Note: the PDK is modified. The flow below ran on IHP SG13G2 with a modified .lib file, in which the cells' delays, pin capacitances and power were randomly rescaled. The results are therefore not those of the original IHP SG13G2. The other PDK files (.lef, .gds, wire RC) are unchanged.

### config.mk
export PLATFORM = ihp-sg13g2
export DESIGN_NAME = dmem_portb_arbiter
export DESIGN_NICKNAME = d
export VERILOG_FILES = /design/src/rtl/dmem_portb_arbiter.sv
export SDC_FILE = /design/constraint.sdc
export NUM_CORES = 1
export LEC_CHECK = 0
export BUFFER_PORTS_ARGS = -buffer_cell sg13g2_buf_2
export CAP_MARGIN = 30
export CORE_AREA = 20 20 425 428
export DETAILED_ROUTE_END_ITERATION = 7
export DIE_AREA = 0 0 445 448
export HOLD_SLACK_MARGIN = 0.03
export LIB_FILES = /design/modified/sg13g2_stdcell_typ_1p20V_25C.lib
export PLACE_DENSITY = 0.38
export SLEW_MARGIN = 20
export SYNTH_ARGS = -nofsm -noshare
export SYNTH_HDL_FRONTEND = slang
export SYNTH_SLANG_ARGS = --single-unit
### constraint.sdc
create_clock -name clk -period 1.56 [get_ports clk]
set_input_delay 0.156 -clock clk [delete_from_list [all_inputs] [get_ports clk]]
set_output_delay 0.156 -clock clk [all_outputs]
set_load 0.005 [all_outputs]
### src/rtl/dmem_portb_arbiter.sv
// Port-B arbiter for the data memory: round-robin over NUM_CH masters with burst lock, 1-cycle registered RAM issue,
// read tags returned T+1+RD_LAT; a master holds req until gnt. Build option DMEM_ARB_CH0_PRIORITY_EN gives channel 0 strict priority.
module dmem_portb_arbiter #(
   parameter int NUM_CH   = 2,
   parameter int DATA_W   = 256,
   parameter int ADDR_W   = 7,
   parameter int RD_LAT   = 2,
   parameter int MAX_LOCK = 16
) (
   input  logic                     clk,
   input  logic                     rst_n,
   input  logic [NUM_CH-1:0]        req,
   input  logic [NUM_CH-1:0]        we,
   input  logic [NUM_CH-1:0]        lock,
   input  logic [NUM_CH*ADDR_W-1:0] addr,
   input  logic [NUM_CH*DATA_W-1:0] wdata,
   output logic [NUM_CH-1:0]        gnt,
   output logic [NUM_CH-1:0]        rvalid,
   output logic [DATA_W-1:0]        rdata,
   output logic [ADDR_W-1:0]        ram_addr,
   output logic [DATA_W-1:0]        ram_wdata,
   output logic                     ram_wren,
   output logic                     ram_rden,
   input  logic [DATA_W-1:0]        ram_q
);

   localparam int PTR_W = $clog2(NUM_CH);
   localparam int CNT_W = (MAX_LOCK > 0) ? $clog2(MAX_LOCK + 1) : 16;

   logic [PTR_W-1:0]  r_ptr;
   logic              r_lock_vld;
   logic [PTR_W-1:0]  r_lock_own;
   logic [CNT_W-1:0]  r_lock_cnt;
   logic              r_excl_vld;
   logic [PTR_W-1:0]  r_excl_ch;
   logic [ADDR_W-1:0] r_ram_addr;
   logic [DATA_W-1:0] r_ram_wdata;
   logic              r_ram_wren;
   logic              r_ram_rden;
   logic [NUM_CH-1:0] r_tag [RD_LAT+1];

   logic [NUM_CH-1:0] w_excl_mask;
   logic [NUM_CH-1:0] w_req_m;
   logic [NUM_CH-1:0] w_gnt;
   logic [PTR_W-1:0]  w_sel;
   logic              w_found;
   logic              w_pre;
   logic              w_hold;
   logic              w_acc;
   logic              w_ptr_upd;
   logic [CNT_W-1:0]  w_cnt_next;
   logic              w_cnt_max;
   logic [ADDR_W-1:0] w_addr_sel;
   logic [DATA_W-1:0] w_wdata_sel;
   logic              w_we_sel;

   function automatic logic [PTR_W-1:0] f_wrap(input logic [PTR_W-1:0] p, input int k);
      int s;
      s = int'(p) + k;
      if (s >= NUM_CH) s = s - NUM_CH;
      return PTR_W'(s);
   endfunction

   // A channel that just exhausted its lock budget sits out one round, but only if someone else is waiting.
   always_comb begin
      w_excl_mask = '0;
      if (r_excl_vld) w_excl_mask[r_excl_ch] = 1'b1;
      w_req_m = req;
      if (|(req & ~w_excl_mask)) w_req_m = req & ~w_excl_mask;
   end

`ifdef DMEM_ARB_CH0_PRIORITY_EN
   assign w_pre     = req[0] & r_lock_vld & (r_lock_own != '0);
   assign w_ptr_upd = w_acc & (w_sel != '0);
`else
   assign w_pre     = 1'b0;
   assign w_ptr_upd = w_acc;
`endif

   assign w_hold = r_lock_vld & req[r_lock_own] & lock[r_lock_own] & ~w_pre;

   always_comb begin
      w_gnt   = '0;
      w_sel   = r_ptr;
      w_found = 1'b0;
      if (w_hold) begin
         w_gnt[r_lock_own] = 1'b1;
         w_sel             = r_lock_own;
      end
`ifdef DMEM_ARB_CH0_PRIORITY_EN
      else if (w_req_m[0]) begin
         w_gnt[0] = 1'b1;
         w_sel    = '0;
      end
`endif
      else begin
         for (int k = 1; k <= NUM_CH; k++) begin
            if (!w_found && w_req_m[f_wrap(r_ptr, k)]) begin
               w_found                 = 1'b1;
               w_gnt[f_wrap(r_ptr, k)] = 1'b1;
               w_sel                   = f_wrap(r_ptr, k);
            end
         end
      end
   end

   assign gnt   = w_gnt;
   assign w_acc = |(req & w_gnt);

   always_comb begin
      w_addr_sel  = '0;
      w_wdata_sel = '0;
      w_we_sel    = 1'b0;
      for (int i = 0; i < NUM_CH; i++) begin
         if (w_gnt[i]) begin
            w_addr_sel  = addr[i*ADDR_W +: ADDR_W];
            w_wdata_sel = wdata[i*DATA_W +: DATA_W];
            w_we_sel    = we[i];
         end
      end
   end

   // Count of locked beats including the one being accepted now; saturates when unlimited.
   always_comb begin
      w_cnt_next = CNT_W'(1);
      if (w_hold) w_cnt_next = (&r_lock_cnt) ? r_lock_cnt : r_lock_cnt + 1'b1;
      w_cnt_max = (MAX_LOCK != 0) && (int'(w_cnt_next) >= MAX_LOCK);
   end

   always_ff @(posedge clk or negedge rst_n) begin
      if (!rst_n) begin
         r_ptr      <= PTR_W'(NUM_CH - 1);
         r_lock_vld <= 1'b0;
         r_lock_own <= '0;
         r_lock_cnt <= '0;
         r_excl_vld <= 1'b0;
         r_excl_ch  <= '0;
      end else begin
         if (w_ptr_upd) r_ptr <= w_sel;
         if (w_acc) begin
            r_excl_vld <= 1'b0;
            if (lock[w_sel] && !w_cnt_max) begin
               r_lock_vld <= 1'b1;
               r_lock_own <= w_sel;
               r_lock_cnt <= w_cnt_next;
            end else begin
               r_lock_vld <= 1'b0;
               r_lock_cnt <= '0;
               if (lock[w_sel]) begin
                  r_excl_vld <= 1'b1;
                  r_excl_ch  <= w_sel;
               end
            end
         end else begin
            r_lock_vld <= 1'b0;
            r_lock_cnt <= '0;
         end
      end
   end

   always_ff @(posedge clk or negedge rst_n) begin
      if (!rst_n) begin
         r_ram_addr  <= '0;
         r_ram_wdata <= '0;
         r_ram_wren  <= 1'b0;
         r_ram_rden  <= 1'b0;
      end else begin
         r_ram_wren <= w_acc & w_we_sel;
         r_ram_rden <= w_acc & ~w_we_sel;
         if (w_acc) begin
            r_ram_addr  <= w_addr_sel;
            r_ram_wdata <= w_wdata_sel;
         end
      end
   end

   // Stage 0 lines up with ram_rden; the last stage lines up with ram_q.
   always_ff @(posedge clk or negedge rst_n) begin
      if (!rst_n) begin
         for (int s = 0; s <= RD_LAT; s++) r_tag[s] <= '0;
      end else begin
         r_tag[0] <= (w_acc && !w_we_sel) ? w_gnt : '0;
         for (int s = 1; s <= RD_LAT; s++) r_tag[s] <= r_tag[s-1];
      end
   end

   assign rvalid    = r_tag[RD_LAT];
   assign rdata     = ram_q;
   assign ram_addr  = r_ram_addr;
   assign ram_wdata = r_ram_wdata;
   assign ram_wren  = r_ram_wren;
   assign ram_rden  = r_ram_rden;

endmodule

### ihp-sg13g2_excerpts/config.mk
# Some lines of ihp-sg13g2/config.mk
# A value set with ?= is a default, which the design's own settings replace.
export DONT_USE_CELLS += \
sg13g2_lgcp_1 \
sg13g2_sighold \
sg13g2_slgcp_1 \
sg13g2_dfrbp_2
export MIN_ROUTING_LAYER    ?= Metal2
export MAX_ROUTING_LAYER    ?= Metal5
### ihp-sg13g2_excerpts/tech.lef
# Some lines of ihp-sg13g2/lef/sg13g2_tech.lef
LAYER Metal1
  TYPE ROUTING ;
  DIRECTION HORIZONTAL ;
  PITCH 0.42 ;
  WIDTH 0.16 ;
END Metal1
LAYER Metal2
  TYPE ROUTING ;
  DIRECTION VERTICAL ;
  PITCH 0.48 ;
  WIDTH 0.20 ;
END Metal2
LAYER Metal3
  TYPE ROUTING ;
  DIRECTION HORIZONTAL ;
  PITCH 0.42 ;
  WIDTH 0.20 ;
END Metal3
LAYER Metal4
  TYPE ROUTING ;
  DIRECTION VERTICAL ;
  PITCH 0.48 ;
  WIDTH 0.20 ;
END Metal4
LAYER Metal5
  TYPE ROUTING ;
  DIRECTION HORIZONTAL ;
  PITCH 0.42 ;
  WIDTH 0.20 ;
END Metal5
# Some lines of ihp-sg13g2/lef/sg13g2_stdcell.lef
SITE CoreSite
  CLASS CORE ;
  SIZE 0.48 BY 3.78 ;
END CoreSite
### ihp-sg13g2_excerpts/setRC.tcl
# Some lines of ihp-sg13g2/setRC.tcl
# Resistance in kohm and capacitance in pF, per um of wire. Final timing uses extracted values instead.
set_layer_rc -layer Metal2 -resistance 2.53519E-03 -capacitance 1.69121E-04
set_layer_rc -layer Metal3 -resistance 1.54329E-03 -capacitance 1.82832E-04
set_layer_rc -layer Metal4 -resistance 6.31424E-04 -capacitance 1.66454E-04
set_layer_rc -layer Metal5 -resistance 6.84051E-04 -capacitance 8.57431E-05
set_wire_rc -signal -resistance 2.07259E-03 -capacitance 1.73072E-04
set_wire_rc -clock -resistance 2.48603E-03 -capacitance 1.44812E-04
### ihp-sg13g2_excerpts/modified/cells.lib
/* modified .lib: these are not the original PDK's values */
/* An excerpt, not the whole library; the values are the modified ones that the flow read. It holds,
   for a selection of cell families, the type with the most total area after synthesis of the first
   run. It also covers part of the worst setup path after synthesis of the first run. Some of that
   path's arcs have their delay table, with only the index points near the path's slews and loads.
   Of an arc's conditions, only those that set its delay on the path are kept. The other tables are
   samples, cut to their first index points. Everything else is left out. */
/* /design/modified/sg13g2_stdcell_typ_1p20V_25C.lib (modified) */
library (sg13g2_stdcell_typ_1p20V_25C) {
  delay_model : table_lookup;
  capacitive_load_unit (1,pf);
  leakage_power_unit : "1pW";
  time_unit : "1ns";
  voltage_unit : "1V";
  nom_voltage : 1.2;
  power_lut_template (POWER_7x7ds1) {
    variable_1 : input_transition_time;
    variable_2 : total_output_net_capacitance;
  }
  lu_table_template (TIMING_DELAY_7x7ds1) {
    variable_1 : input_net_transition;
    variable_2 : total_output_net_capacitance;
  }
  power_lut_template (passive_POWER_7x1ds1) {
    variable_1 : input_transition_time;
  }
  cell (sg13g2_a21o_2) {
    area : 14.5152;
    pin (X) {
      direction : "output";
      function : "((A1*A2)+B1)";
      timing () {
        related_pin : "A2";
        timing_sense : positive_unate;
        timing_type : combinational;
        when : "!B1";
        cell_rise (TIMING_DELAY_7x7ds1) {
          index_1 ("0.0186, 0.0966");
          index_2 ("0.001, 0.0468");
          values ( \
            "0.0963799, 0.179135", \
            "0.132847, 0.216243" \
          );
        }
      }
    }
    pin (A1) {
      direction : "input";
      capacitance : 0.00382632;
    }
    pin (A2) {
      direction : "input";
      capacitance : 0.00381794;
    }
    pin (B1) {
      direction : "input";
      capacitance : 0.00362806;
    }
  }
  cell (sg13g2_a22oi_1) {
    area : 10.8486;
    cell_leakage_power : 97.2055;
    pin (Y) {
      direction : "output";
      function : "!((A1*A2)+(B1*B2))";
      internal_power () {
        related_pin : "B2";
        rise_power (POWER_7x7ds1) {
          index_1 ("0.0186, 0.0966");
          index_2 ("0.001, 0.0234");
          values ( \
            "0.00326769, 0.00357625", \
            "0.00293329, 0.00329071" \
          );
        }
      }
    }
    pin (A1) {
      direction : "input";
      capacitance : 0.00409677;
    }
    pin (A2) {
      direction : "input";
      capacitance : 0.00408631;
    }
    pin (B1) {
      direction : "input";
      capacitance : 0.00400999;
    }
    pin (B2) {
      direction : "input";
      capacitance : 0.00398031;
    }
  }
  cell (sg13g2_and2_1) {
    area : 9.072;
    cell_leakage_power : 162.38;
    pin (X) {
      direction : "output";
      function : "(A*B)";
      timing () {
        related_pin : "A";
        timing_sense : positive_unate;
        timing_type : combinational;
        cell_rise (TIMING_DELAY_7x7ds1) {
          index_1 ("0.0966, 0.174, 0.3294");
          index_2 ("0.001, 0.0234");
          values ( \
            "0.100457, 0.17161", \
            "0.122003, 0.193999", \
            "0.152455, 0.227426" \
          );
        }
      }
    }
    pin (A) {
      direction : "input";
      capacitance : 0.00383927;
    }
    pin (B) {
      direction : "input";
      capacitance : 0.00382954;
    }
  }
  cell (sg13g2_buf_1) {
    area : 7.2576;
    cell_leakage_power : 132.38;
    pin (X) {
      direction : "output";
      function : "A";
    }
    pin (A) {
      direction : "input";
      capacitance : 0.00323665;
    }
  }
  cell (sg13g2_buf_16) {
    area : 45.36;
    pin (X) {
      direction : "output";
      function : "A";
      timing () {
        related_pin : "A";
        timing_sense : positive_unate;
        timing_type : combinational;
        cell_rise (TIMING_DELAY_7x7ds1) {
          index_1 ("0.0186, 0.0966");
          index_2 ("0.001, 0.3744");
          values ( \
            "0.0878723, 0.204009", \
            "0.146968, 0.264978" \
          );
        }
      }
    }
    pin (A) {
      direction : "input";
      capacitance : 0.0243814;
    }
  }
  cell (sg13g2_dfrbpq_1) {
    area : 48.9888;
    cell_leakage_power : 505.411;
    pin (Q) {
      direction : "output";
      function : "IQ";
      timing () {
        related_pin : "CLK";
        timing_sense : non_unate;
        timing_type : rising_edge;
        cell_rise (TIMING_DELAY_7x7ds1) {
          index_1 ("0.0186, 0.0966, 0.174");
          index_2 ("0.001, 0.0234");
          values ( \
            "0.242284, 0.343412", \
            "0.300519, 0.402538", \
            "0.340306, 0.442138" \
          );
        }
      }
    }
    pin (CLK) {
      direction : "input";
      capacitance : 0.00423761;
      internal_power () {
        rise_power (passive_POWER_7x1ds1) {
          index_1 ("0.0186, 0.0966");
          values ( \
            "0.0142504, 0.013752" \
          );
        }
      }
    }
    pin (D) {
      direction : "input";
      capacitance : 0.00217202;
    }
    pin (RESET_B) {
      direction : "input";
      capacitance : 0.00778259;
    }
    ff (IQ,IQN) {
      clear : "RESET_B'";
      clocked_on : "CLK";
      next_state : "D";
    }
  }
  cell (sg13g2_inv_1) {
    area : 5.4432;
    cell_leakage_power : 70.5636;
    pin (Y) {
      direction : "output";
      function : "!(A)";
      timing () {
        related_pin : "A";
        timing_sense : negative_unate;
        timing_type : combinational;
        cell_fall (TIMING_DELAY_7x7ds1) {
          index_1 ("0.0186, 0.0966, 0.174");
          index_2 ("0.001, 0.0234, 0.039");
          values ( \
            "0.023264, 0.0844134, 0.124731", \
            "0.0464305, 0.137884, 0.181914", \
            "0.058976, 0.177717, 0.229521" \
          );
        }
      }
    }
    pin (A) {
      direction : "input";
      capacitance : 0.00321154;
    }
  }
  cell (sg13g2_mux2_1) {
    area : 18.144;
    cell_leakage_power : 221.705;
    pin (X) {
      direction : "output";
      function : "(!S*A0)+(S*A1)";
      timing () {
        related_pin : "A0";
        timing_sense : positive_unate;
        timing_type : combinational;
        cell_rise (TIMING_DELAY_7x7ds1) {
          index_1 ("0.0186, 0.0966");
          index_2 ("0.001, 0.0234");
          values ( \
            "0.0894269, 0.169364", \
            "0.129626, 0.209939" \
          );
        }
      }
    }
    pin (A0) {
      direction : "input";
      capacitance : 0.00283616;
    }
    pin (A1) {
      direction : "input";
      capacitance : 0.0029423;
    }
    pin (S) {
      direction : "input";
      capacitance : 0.00515132;
    }
  }
  cell (sg13g2_nand2_1) {
    area : 7.2576;
    cell_leakage_power : 51.9972;
    pin (Y) {
      direction : "output";
      function : "!(A*B)";
      timing () {
        related_pin : "B";
        timing_sense : negative_unate;
        timing_type : combinational;
        cell_rise (TIMING_DELAY_7x7ds1) {
          index_1 ("0.0186, 0.0966");
          index_2 ("0.001, 0.0234");
          values ( \
            "0.0248904, 0.0848228", \
            "0.0491024, 0.125465" \
          );
        }
      }
      internal_power () {
        related_pin : "B";
        rise_power (POWER_7x7ds1) {
          index_1 ("0.0186, 0.0966, 0.174");
          index_2 ("0.001, 0.0234");
          values ( \
            "0.00182224, 0.00196007", \
            "0.00167973, 0.0018329", \
            "0.00178841, 0.00177529" \
          );
        }
      }
    }
    pin (A) {
      direction : "input";
      capacitance : 0.00392486;
    }
    pin (B) {
      direction : "input";
      capacitance : 0.00405024;
    }
  }
  cell (sg13g2_nor2_1) {
    area : 7.2576;
    cell_leakage_power : 76.2896;
    pin (Y) {
      direction : "output";
      function : "!(A+B)";
      timing () {
        related_pin : "A";
        timing_sense : negative_unate;
        timing_type : combinational;
        cell_rise (TIMING_DELAY_7x7ds1) {
          index_1 ("0.0186, 0.0966");
          index_2 ("0.001, 0.0234");
          values ( \
            "0.0360752, 0.148709", \
            "0.0564251, 0.175474" \
          );
        }
      }
    }
    pin (A) {
      direction : "input";
      capacitance : 0.00453061;
    }
    pin (B) {
      direction : "input";
      capacitance : 0.0043494;
    }
  }
  cell (sg13g2_o21ai_1) {
    area : 9.072;
    cell_leakage_power : 158.3;
    pin (Y) {
      direction : "output";
      function : "!((A1+A2)*B1)";
      timing () {
        related_pin : "A1";
        timing_sense : negative_unate;
        timing_type : combinational;
        cell_rise (TIMING_DELAY_7x7ds1) {
          index_1 ("0.0186, 0.0966");
          index_2 ("0.001, 0.0234");
          values ( \
            "0.0868939, 0.290715", \
            "0.123953, 0.332842" \
          );
        }
      }
    }
    pin (A1) {
      direction : "input";
      capacitance : 0.00340527;
    }
    pin (A2) {
      direction : "input";
      capacitance : 0.00337401;
    }
    pin (B1) {
      direction : "input";
      capacitance : 0.00324173;
    }
  }
  cell (sg13g2_or2_1) {
    area : 9.072;
    cell_leakage_power : 71.2349;
    pin (X) {
      direction : "output";
      function : "(A+B)";
      timing () {
        related_pin : "A";
        timing_sense : positive_unate;
        timing_type : combinational;
        cell_rise (TIMING_DELAY_7x7ds1) {
          index_1 ("0.0186, 0.0966, 0.174");
          index_2 ("0.001, 0.0234, 0.039");
          values ( \
            "0.074404, 0.16149, 0.218822", \
            "0.12346, 0.211237, 0.268638", \
            "0.155096, 0.24402, 0.301368" \
          );
        }
      }
    }
    pin (A) {
      direction : "input";
      capacitance : 0.00298719;
    }
    pin (B) {
      direction : "input";
      capacitance : 0.00277952;
    }
  }
  cell (sg13g2_xnor2_1) {
    area : 14.5152;
    cell_leakage_power : 132.442;
    pin (Y) {
      direction : "output";
      function : "!(A^B)";
      timing () {
        related_pin : "A";
        timing_sense : non_unate;
        timing_type : combinational;
        cell_rise (TIMING_DELAY_7x7ds1) {
          index_1 ("0.0186, 0.0966");
          index_2 ("0.001, 0.0234, 0.039");
          values ( \
            "0.0495005, 0.169638, 0.251476", \
            "0.0745634, 0.198911, 0.28108" \
          );
        }
      }
    }
    pin (A) {
      direction : "input";
      capacitance : 0.00607153;
    }
    pin (B) {
      direction : "input";
      capacitance : 0.00549537;
    }
  }
}
The following results are with the modified .lib, not the original.
# The excerpt's cells in the synthesized netlist of the first run
# synth_cells_by_type
cell	count	area_um2
dfrbpq_1	280	13716.9
nand2_1	528	3832.0
a22oi_1	264	2864.0
buf_1	265	1923.3
buf_16	5	226.8
and2_1	9	81.6
nor2_1	9	65.3
xnor2_1	2	29.0
mux2_1	1	18.1
o21ai_1	2	18.1
inv_1	3	16.3
a21o_2	1	14.5
or2_1	1	9.1
types not in the excerpt (12)	100	1809.0
all cells	1470	24624.1

# Cell delays on the worst setup path before layout of the first run
# Ideal clock, no wire load.
# synth_path_start
path_kind	flip-flop to flip-flop
launch_clk_at_ns	0.0000
# synth_arcs
cell	arc	edges	input_transition_ns	fanout	load_pF	cell_delay_ns
dfrbpq_1	CLK -> Q	rise -> rise	0.0000	5	0.0194	0.3111
inv_1	A -> Y	rise -> fall	0.1358	2	0.0067	0.0796
o21ai_1	A1 -> Y	fall -> rise	0.0562	3	0.0117	0.2029
and2_1	A -> X	rise -> rise	0.1964	1	0.0038	0.1356
a21o_2	A2 -> X	rise -> rise	0.0367	1	0.0124	0.1256
buf_8	A -> X	rise -> rise	0.0470	5	0.0854	0.1615
buf_16	A -> X	rise -> rise	0.0880	10	0.1245	0.1795
buf_8	A -> X	rise -> rise	0.0738	10	0.0415	0.1549
a22oi_1	A2 -> Y	rise -> fall	0.0569	1	0.0039	0.0812
nand2_1	B -> Y	fall -> rise	0.0628	1	0.0022	0.0422
# synth_path_end
arrival_ns	1.4740
t_required_ns	1.3759
setup_slack_ns	-0.0980

The following results are with the modified .lib, not the original.
==> results.cfg, run 1 <==
[floorplan]
core_um2 = 164000
fp-row-count = 107
io_pins = 1315
tapCellCount = 0
fp.dieH_um = 448
die_area_um2 = 199000
start_util_pct = 15.1
die_w_um = 445

[logic_synthesis]
synth-simple-area-share_pct = 16.6
synth_top_area_share_pct = 55.7
yosysWarnings = 1
synth-xor-area-share_pct = 0.177
synth_comb_area_leader = simple AND/OR/NAND/NOR gates
syn-cell-area_um2 = 24600
yosysUniqueCellTypes = 25
synthCells = 1470
seq_area_frac_synth_pct = 55.7
postSynthNetCount = 2260
yosys.area.top_type = dfrbpq_1
ys_ff_latch = 280
synth_area_leaders = dfrbpq_1 56%, nand2_1 16%, a22oi_1 12%
synthMuxAreaShare_pct = 0.0737
syn_area_per_cell_um2 = 16.8
synth_compound_area_share_pct = 12.2

[min_path]
hold_path.class = primary input to flip-flop
holdPathEnd = r_lock_own
holdPathStages = 4
worstHoldStart = lock[0]

[sta]
worst_slack_ns = -0.663
tightest_slew_ns = 0.429
rsz0062_at_grt = yes
max_slew_margin_pct = 82.9
setup-violations-final = 274
fin_crit_ns = 2.22
hold_viol = 0
fanout_violations = 0
slew_violations = 0
finalCritPeriodShare_pct = 142
fmax_ghz = 0.450
whs_ns = 0.178
skew_ns = 0.0144
setup_tns_ns = -144.32

[clock_network]
cts_tree = built
clk_path_buf_depth = 3
cts.sink_count = 280
clk_latency_ns = 0.54
cts_made_buffers = 44
htree_levels = 3
cts_root_buf = buf_16
clkTransAtPathRegs_ns = 0.05

[place]
gp_congestion = 0.604
dp_cells = 2199
dp_hpwl_um = 92600
port_buffers = 802
place_area_um2 = 32100

[worst_setup_path]
endpoint_kind = flip-flop
worstReg2RegEnd = ram_wdata[105]
r2r_setup_slack_ns = -0.66
crit_fanout = 8
arrival_ns = 2.57
path_class = flip-flop to flip-flop
r2r_start = r_excl_ch
cp_data_required_time_ns = 1.91
start_kind = flip-flop
r2r_cells = 12

[layout]
syn_to_final_growth_pct = 81.6
stdcell_count = 2803
post-route-util_pct = 27.3
drive_gt1_share_pct = 39.4
nNetsFinal = 3590
fillers = 10948
design_area_um2 = 44700
multi_input_area_um2 = 7310
antenna_cells = 0
regArea_um2 = 13700

[detailed_routing]
ant_nets = 0
routed_wirelength_um = 113000
post_drt_wl_per_cell_um = 40.2
drt_iter0_markers = 751
vias_per_cell = 5.53
num_vias = 15487
first_pass_iters = 5
drc = 0

[status]
violations = setup timing
outcome = finished with violations

[global_routing]
grt_first_pass_wirelength_um = 152000
grt_antenna_before_repair = 3
grt_overflow = 0
grt_max_degree = 9
grt_usage_pct = 6.95
grt_pass1_vias = 16739

[pwr]
power.static_leakage_uw = 9.77
p_per_area_nw_per_um2 = 635
irDropWorstVdd_uv = 30800

[job]
cap_violations = 0
## synth_stat cells, drive strengths merged
library cell / instances
o21ai: 2
xnor2: 2
and2: 9
nand3: 3
a21oi: 4
a21o: 6
nor2: 9
dfrbpq: 280
nand2: 528
nand3b: 1
a22oi: 264
or2: 1
inv: 3
and3: 1
a221oi: 1
xor2: 1
buf: 349
and4: 1
mux2: 1
nor2b: 4
## report_power, final
group / internal (µW) / switching, µW
sequential: 14700 / 702
clock: 3770 / 3120
combinational: 3170 / 2890
## cells by family (layout without fill, tap and decap cells)
group / Yosys count / count (layout)
mux: 1 / 1
simple gates: 557 / 557
flops: 280 / 280
buf+inv: 352 / 1685
xor+xnor: 3 / 3
compound gates: 277 / 277
## through the flow
step           total power (µW)  setup WS, ns
6_report                  28400        -0.663
5_1_grt                   29400        -0.833
4_1_cts                   28300        -0.794
3_5_place_dp              20200        -0.992
3_3_place_gp              20200        -0.514
2_1_floorplan             17600       -0.0494
## registers in the layout (all words and copies together), names as in the netlist
name	cells
ram_addr	7
r_excl_vld	1
r_lock_cnt	4
r_lock_vld	1
r_tag	4
rvalid	2
r_ptr	1
ram_rden	1
r_lock_own	1
ram_wren	1
r_excl_ch	1
ram_wdata	256
## worst max-delay path by stage
stage | startpoint | end | slack [ns] | cells after the start
5_1_grt | r_excl_ch | gnt[1] | -0.83 | 9
3_3_place_gp | req[1] | r_tag[5] | -0.51 | 9
4_1_cts | r_excl_ch | gnt[1] | -0.79 | 9
3_5_place_dp | req[1] | r_tag[5] | -0.99 | 10
2_1_floorplan | r_lock_vld | ram_addr[4] | -0.05 | 9
6_report | r_excl_ch | ram_wdata[105] | -0.66 | 12
## critical path, stage by stage, from the launching register on
cell and delay (ns):
dfrbpq_2 0.31, nand3b_1 0.10, nand2_2 0.07, or2_1 0.17, a21o_2 0.22, buf_16 0.17
buf_1 0.14, buf_8 0.18, buf_16 0.16, buf_16 0.16, buf_16 0.16, a22oi_1 0.09
nand2_1 0.10
## layout make-up
type	instances	area share, %
flip-flops and latches	280	30.7
clock buffers	49	4.97
multi-input cells	838	16.3
inverters	3	0.0406
repair buffers	1633	48.0
## layer usage
metal   global-route usage [%]  wire length (µm)  up-vias
Metal5                       0                85        -
Metal4                   0.232              2260       10
Metal3                    12.1             53400      415
Metal2                    15.8             56900     7456
Metal1                       -                 -     7606
## placed cells by master, fill, tap and decap left out, types with 2 or more instances in the layout
cell type	instances
buf_2	859
buf_16	94
o21ai_1	2
nor2_1	9
a21o_1	4
nand3_1	3
dfrbpq_2	4
xnor2_1	2
a21o_2	2
buf_1	95
a22oi_1	264
nand2_2	36
buf_4	21
a21oi_1	4
buf_8	85
nand2_1	492
dlygate4sd3_1	528
and2_1	9
dfrbpq_1	276
inv_1	2
nor2b_1	3
## what timing repair did
| item | 4_1_cts | 5_1_grt |
|---|---|---|
| gates cloned | 0 | 0 |
| setup buffers | 26 | 7 |
| hold buffers | 455 | 73 |
| pin swaps | 45 | 17 |
| endpoints found under the setup margin | 273 | 275 |
| gates resized for setup | 126 | 44 |
| endpoints found under the hold margin | 267 | 73 |
Power figures use the tool's default switching activity.
==> inputs of run 2 (changes only) <==
--- a/config.mk
+++ b/config.mk
@@ -7,9 +7,9 @@
 export LEC_CHECK = 0
 export BUFFER_PORTS_ARGS = -buffer_cell sg13g2_buf_2
 export CAP_MARGIN = 30
-export CORE_AREA = 20 20 425 428
+export CORE_AREA = 20 20 423 426
 export DETAILED_ROUTE_END_ITERATION = 7
-export DIE_AREA = 0 0 445 448
+export DIE_AREA = 0 0 443 446
 export HOLD_SLACK_MARGIN = 0.03
 export LIB_FILES = /design/modified/sg13g2_stdcell_typ_1p20V_25C.lib
 export PLACE_DENSITY = 0.38
The following results are with the modified .lib, not the original.
==> run 2 against run 1 <==
  * The flow finishes with violations (fanout limit, setup timing)
  * Critical path depth decreased by 2
  * Via count rose by 2.0%
  * Largest power group unchanged
  * Final area grew 2.4%
  * Core utilization is 1.1 points higher
  * Worst hold slack worse by 0.027 ns
  * First-iteration DRC count increased by 14%
  * Critical path type unchanged
  * Wire length increased by 3.2%
  * Non-clock buffer count fell by 15
  * Clock power about the same
  * Highest routed layer unchanged
  * Final cell count is 0.46% lower
  * Register-to-register slack lost 0.06 ns
==> results.cfg, run 2 (synthesized netlist as in run 1, its figures left out) <==
[detailed_routing]
num_vias = 15794
routed_wirelength_um = 116000
first_pass_iters = 4
vias_per_cell = 5.66
drt_iter0_markers = 856
ant_nets = 0
drc = 0
post_drt_wl_per_cell_um = 41.7

[min_path]
holdPathEnd = r_lock_own
worstHoldStart = lock[0]
hold_path.class = primary input to flip-flop
holdPathStages = 4

[clock_network]
cts.sink_count = 280
htree_levels = 3
clk_latency_ns = 0.55
clk_path_buf_depth = 3
cts_root_buf = buf_16
cts_tree = built
clkTransAtPathRegs_ns = 0.05
cts_made_buffers = 44

[worst_setup_path]
worstReg2RegEnd = ram_wdata[158]
crit_chain = inv_2 -> o21ai_1 -> and2_1 -> a21o_2 -> buf_16 -> buf_1 -> buf_4 -> buf_4 -> a22oi_1 -> nand2_1
start_kind = flip-flop
crit_fanout = 8
r2r_start = r_lock_own
cp_common_cell = buf_4
r2r_cells = 10
r2r_setup_slack_ns = -0.72
critPathMaxStageDelay_ns = 0.33
arrival_ns = 2.64
cp_data_required_time_ns = 1.91
path_class = flip-flop to flip-flop
cp_slowest_cell = dfrbpq_2
endpoint_kind = flip-flop

[floorplan]
fp-row-count = 106
start_util_pct = 15.3
die_area_um2 = 198000
tapCellCount = 0
fp.dieH_um = 446
die_w_um = 443
io_pins = 1315
core_um2 = 161000

[sta]
setup_tns_ns = -160.93
hold_viol = 0
fmax_ghz = 0.438
fanout_violations = 1
whs_ns = 0.151
setup-violations-final = 275
tightest_slew_ns = 0.608
rsz0062_at_grt = yes
max_slew_margin_pct = 75.7
slew_violations = 0
finalCritPeriodShare_pct = 146
worst_slack_ns = -0.724
skew_ns = 0.0190
fin_crit_ns = 2.28

[global_routing]
use_metal2_pct = 15.7
grt_max_degree = 9
grt_usage_pct = 7.03
grt_antenna_before_repair = 3
grt_util_metal4_pct = 0.313
grt_overflow = 0
grt_busiest_layer = Metal2
grt_pass1_vias = 16585
use_metal3_pct = 12.1
grt_first_pass_wirelength_um = 151000

[layout]
final_cell_mix = 835 x buf_2, 530 x dlygate4sd3_1, 413 x nand2_1
nNetsFinal = 3575
drive_gt1_share_pct = 41.8
syn_to_final_growth_pct = 85.9
final_common_cell = buf_2
largest_reg_flops = 256
post-route-util_pct = 28.4

[status]
violations = fanout limit, setup timing
outcome = finished with violations

[pwr]
irDropWorstVdd_uv = 14100
power.static_leakage_uw = 9.55
p_per_area_nw_per_um2 = 632
total_power_uw = 28900

[job]
cap_violations = 0

[place]
gp_congestion = 0.638
port_buffers = 802
preCtsSetupSlack_ns = -1.24
dp_hpwl_um = 93600
[run 2: changes by cell type in the layout (fill, tap and decap cells not counted), sizes merged]
cell         previous run  this run
buf                  1154      1137
dlygate4sd3           528       530
antennanp               0         2
[run 2: repair_timing]
item / in CTS / in global routing
pin swaps: 3 / 219
setup buffers: 15 / 23
resized for setup: 62 / 243
endpoints found under the setup margin: 274 / 275
endpoints found under the hold margin: 271 / 82
hold buffers: 448 / 82
[run 2: worst max-delay path: cells and delay by family, from the launching register on]
family,cells,cell delay (ns)
AO/OA/AOI/OAI,3,0.56
buffers and inverters,5,0.99
flip-flops,1,0.33
AND/OR/NAND/NOR,2,0.21
[run 2: worst max-delay path by stage]
| stage | endpoint | slack (ns) | from | cells after the start |
|---|---|---|---|---|
| finish | ram_wdata[158] | -0.72 | r_lock_own | 10 |
| global route | gnt[1] | -0.95 | r_lock_own | 8 |
| CTS | gnt[1] | -0.84 | r_lock_own | 8 |
| detailed placement | ram_wdata[9] | -1.24 | req[0] | 9 |
| global placement | ram_wdata[71] | -0.83 | req[1] | 8 |
| floorplan | ram_addr[4] | -0.05 | r_lock_vld | 9 |
[run 2: per-layer routing]
layer | share of wire, % | wire length (µm)
Metal5 | 1.1 | 1310
Metal3 | 46 | 54000
Metal4 | 2.6 | 3030
Metal2 | 50 | 58000
[run 2: final cells by class]
type,count,area [µm²]
Fill cell,10644,116000
Sequential cell,280,13700
Antenna cell,2,10.9
Clock buffer,49,2220
Inverter,3,18.1
Multi-Input combinational cell,838,7600
Timing Repair Buffer,1618,22200
[run 2: power by group]
part / total, µW / switching (µW) / internal [µW]
clock network: 6920 / 3140 / 3770
registers: 15400 / 695 / 14700
logic: 6600 / 3120 / 3480
[run 2: metrics by stage]
stage | cells | instance area (µm²)
final | 2790 | 45800
after global routing | 2789 | 45800
after CTS | 2685 | 42000
after detailed placement | 2174 | 31700
after global placement | 2164 | 31600
after floorplan | 1470 | 24800
==> inputs of run 3 (changes only) <==
--- a/config.mk
+++ b/config.mk
@@ -13,6 +13,7 @@
 export HOLD_SLACK_MARGIN = 0.03
 export LIB_FILES = /design/modified/sg13g2_stdcell_typ_1p20V_25C.lib
 export PLACE_DENSITY = 0.38
+export SKIP_LAST_GASP = 1
 export SLEW_MARGIN = 20
 export SYNTH_ARGS = -nofsm -noshare
 export SYNTH_HDL_FRONTEND = slang
==> constraint.sdc (replaced) <==
create_clock -name clk -period 2.1 [get_ports clk]
set_input_delay 0.21 -clock clk [delete_from_list [all_inputs] [get_ports clk]]
set_output_delay 0.21 -clock clk [all_outputs]
set_load 0.005 [all_outputs]
The following results are with the modified .lib, not the original.
==> run 3 against run 2 <==
  * The run ends with setup timing unresolved
  * Final area shrank 8.0%
  * Flip-flop and latch count is the same
  * Combinational power shrank 41%
  * Setup slack gained 0.65 ns
  * Die area is the same
  * Count of clock-buffer cells in the layout is the same
  * Clock skew grew 0.0023 ns
  * Total power shrank 29%
  * Wire length grew 7.2%
  * Final cell count shrank 1.2%
  * Register-to-register slack gained 0.65 ns
==> results.cfg, run 3 (synthesized netlist as in run 1, its figures left out) <==
[global_routing]
grt_usage_pct = 7.62
grt_first_pass_wirelength_um = 161000
grt_max_degree = 9
grt_pass1_vias = 16814
grt_antenna_before_repair = 0
grt_overflow = 0

[detailed_routing]
vias_per_cell = 5.76
num_vias = 15868
ant_nets = 0
drc = 0
routed_wirelength_um = 125000
first_pass_iters = 5
drt_iter0_markers = 973
post_drt_wl_per_cell_um = 45.3

[worst_setup_path]
worstReg2RegEnd = ram_wdata[170]
endpoint_kind = flip-flop
path_class = flip-flop to flip-flop
start_kind = flip-flop
crit_fanout = 8
arrival_ns = 2.54
r2r_setup_slack_ns = -0.08
cp_data_required_time_ns = 2.46
r2r_cells = 12
r2r_start = r_lock_vld

[clock_network]
cts.sink_count = 280
clk_path_buf_depth = 3
cts_tree = built
cts_made_buffers = 44
clk_latency_ns = 0.55
htree_levels = 3
clkTransAtPathRegs_ns = 0.05
cts_root_buf = buf_16

[min_path]
holdPathStages = 4
holdPathEnd = r_lock_own
hold_path.class = primary input to flip-flop
worstHoldStart = lock[1]

[sta]
slew_violations = 0
hold_viol = 0
fin_crit_ns = 2.18
worst_slack_ns = -0.0782
finalCritPeriodShare_pct = 104
fmax_ghz = 0.459
tightest_slew_ns = 0.492
whs_ns = 0.158
fanout_violations = 0
skew_ns = 0.0213
max_slew_margin_pct = 80.4
setup-violations-final = 35
setup_tns_ns = -1.16
rsz0062_at_grt = yes

[floorplan]
die_w_um = 443
tapCellCount = 0
fp.dieH_um = 446
fp-row-count = 106
start_util_pct = 15.3
io_pins = 1315
core_um2 = 161000
die_area_um2 = 198000

[layout]
largest_reg_flops = 256
final_cell_mix = 861 x buf_2, 528 x nand2_1, 528 x dlygate4sd3_1
nNetsFinal = 3543
drive_gt1_share_pct = 36.2
syn_to_final_growth_pct = 71.2
design_area_um2 = 42200
stdcell_count = 2757
final_common_cell = buf_2

[place]
gp_congestion = 0.654
dp_cells = 2158
place_area_um2 = 30700
port_buffers = 802
dp_hpwl_um = 102000

[status]
violations = setup timing
outcome = finished with violations

[pwr]
total_power_uw = 20600
p_per_area_nw_per_um2 = 488
irDropWorstVdd_uv = 10700
power.static_leakage_uw = 9.71

[job]
cap_violations = 0
run 3: worst max path at each step:
stage	start	end	slack, ns	cells past startpoint
floorplan	r_lock_own	ram_addr[0]	0.44	9
global placement	req[0]	ram_wdata[95]	-0.05	10
detailed placement	req[0]	ram_wdata[180]	-0.28	11
CTS	r_lock_own	gnt[0]	-0.15	7
global route	r_lock_own	gnt[0]	-0.22	7
finish	r_lock_vld	ram_wdata[170]	-0.08	12
run 3: per-stage QoR:
step | utilization [%] | worst slack [ns]
finish | 26.1 | -0.0782
global route | 26.1 | -0.216
CTS | 25.1 | -0.147
detailed placement | 19.0 | -0.285
global placement | 19.0 | -0.0500
floorplan | - | 0.442
run 3: layout make-up:
type                       instances  area [µm²]
antenna                            1        5.44
clock buffer                      49        2220
fill                           10888      119000
inverter                           3        18.1
multi-input combinational        838        7180
sequential                       280       13700
timing repair buffer            1586       19000
run 3: where the power goes:
| group | switching, µW | internal (µW) | total [µW] |
|---|---|---|---|
| combinational | 2040 | 1880 | 3920 |
| clock | 2340 | 2800 | 5150 |
| sequential | 552 | 10900 | 11500 |
run 3: critical path, cell delays in order, from the launching register on:
cell	delay (ns)
dfrbpq_2	0.33
buf_1	0.17
nor2b_1	0.13
and2_1	0.13
a21o_2	0.15
buf_2	0.18
buf_8	0.13
buf_8	0.14
buf_8	0.17
buf_8	0.14
buf_4	0.19
nand2_1	0.08
nand2_1	0.04
run 3: per-layer routing:
metal	up-vias	GRT usage (%)	wire length [µm]
Metal3	500	13.4	59700
Metal1	7523	-	-
Metal5	-	0.794	3730
Metal4	54	0.219	3060
Metal2	7791	16.3	58300
run 3: what timing repair did:
action                     in CTS  in global routing
gates cloned                    0                  0
hold endpoints to repair      267                 83
gates resized for setup        26                 58
pin swaps                       5                  2
setup buffers                  16                  8
setup endpoints to repair      76                264
hold buffers                  445                 83
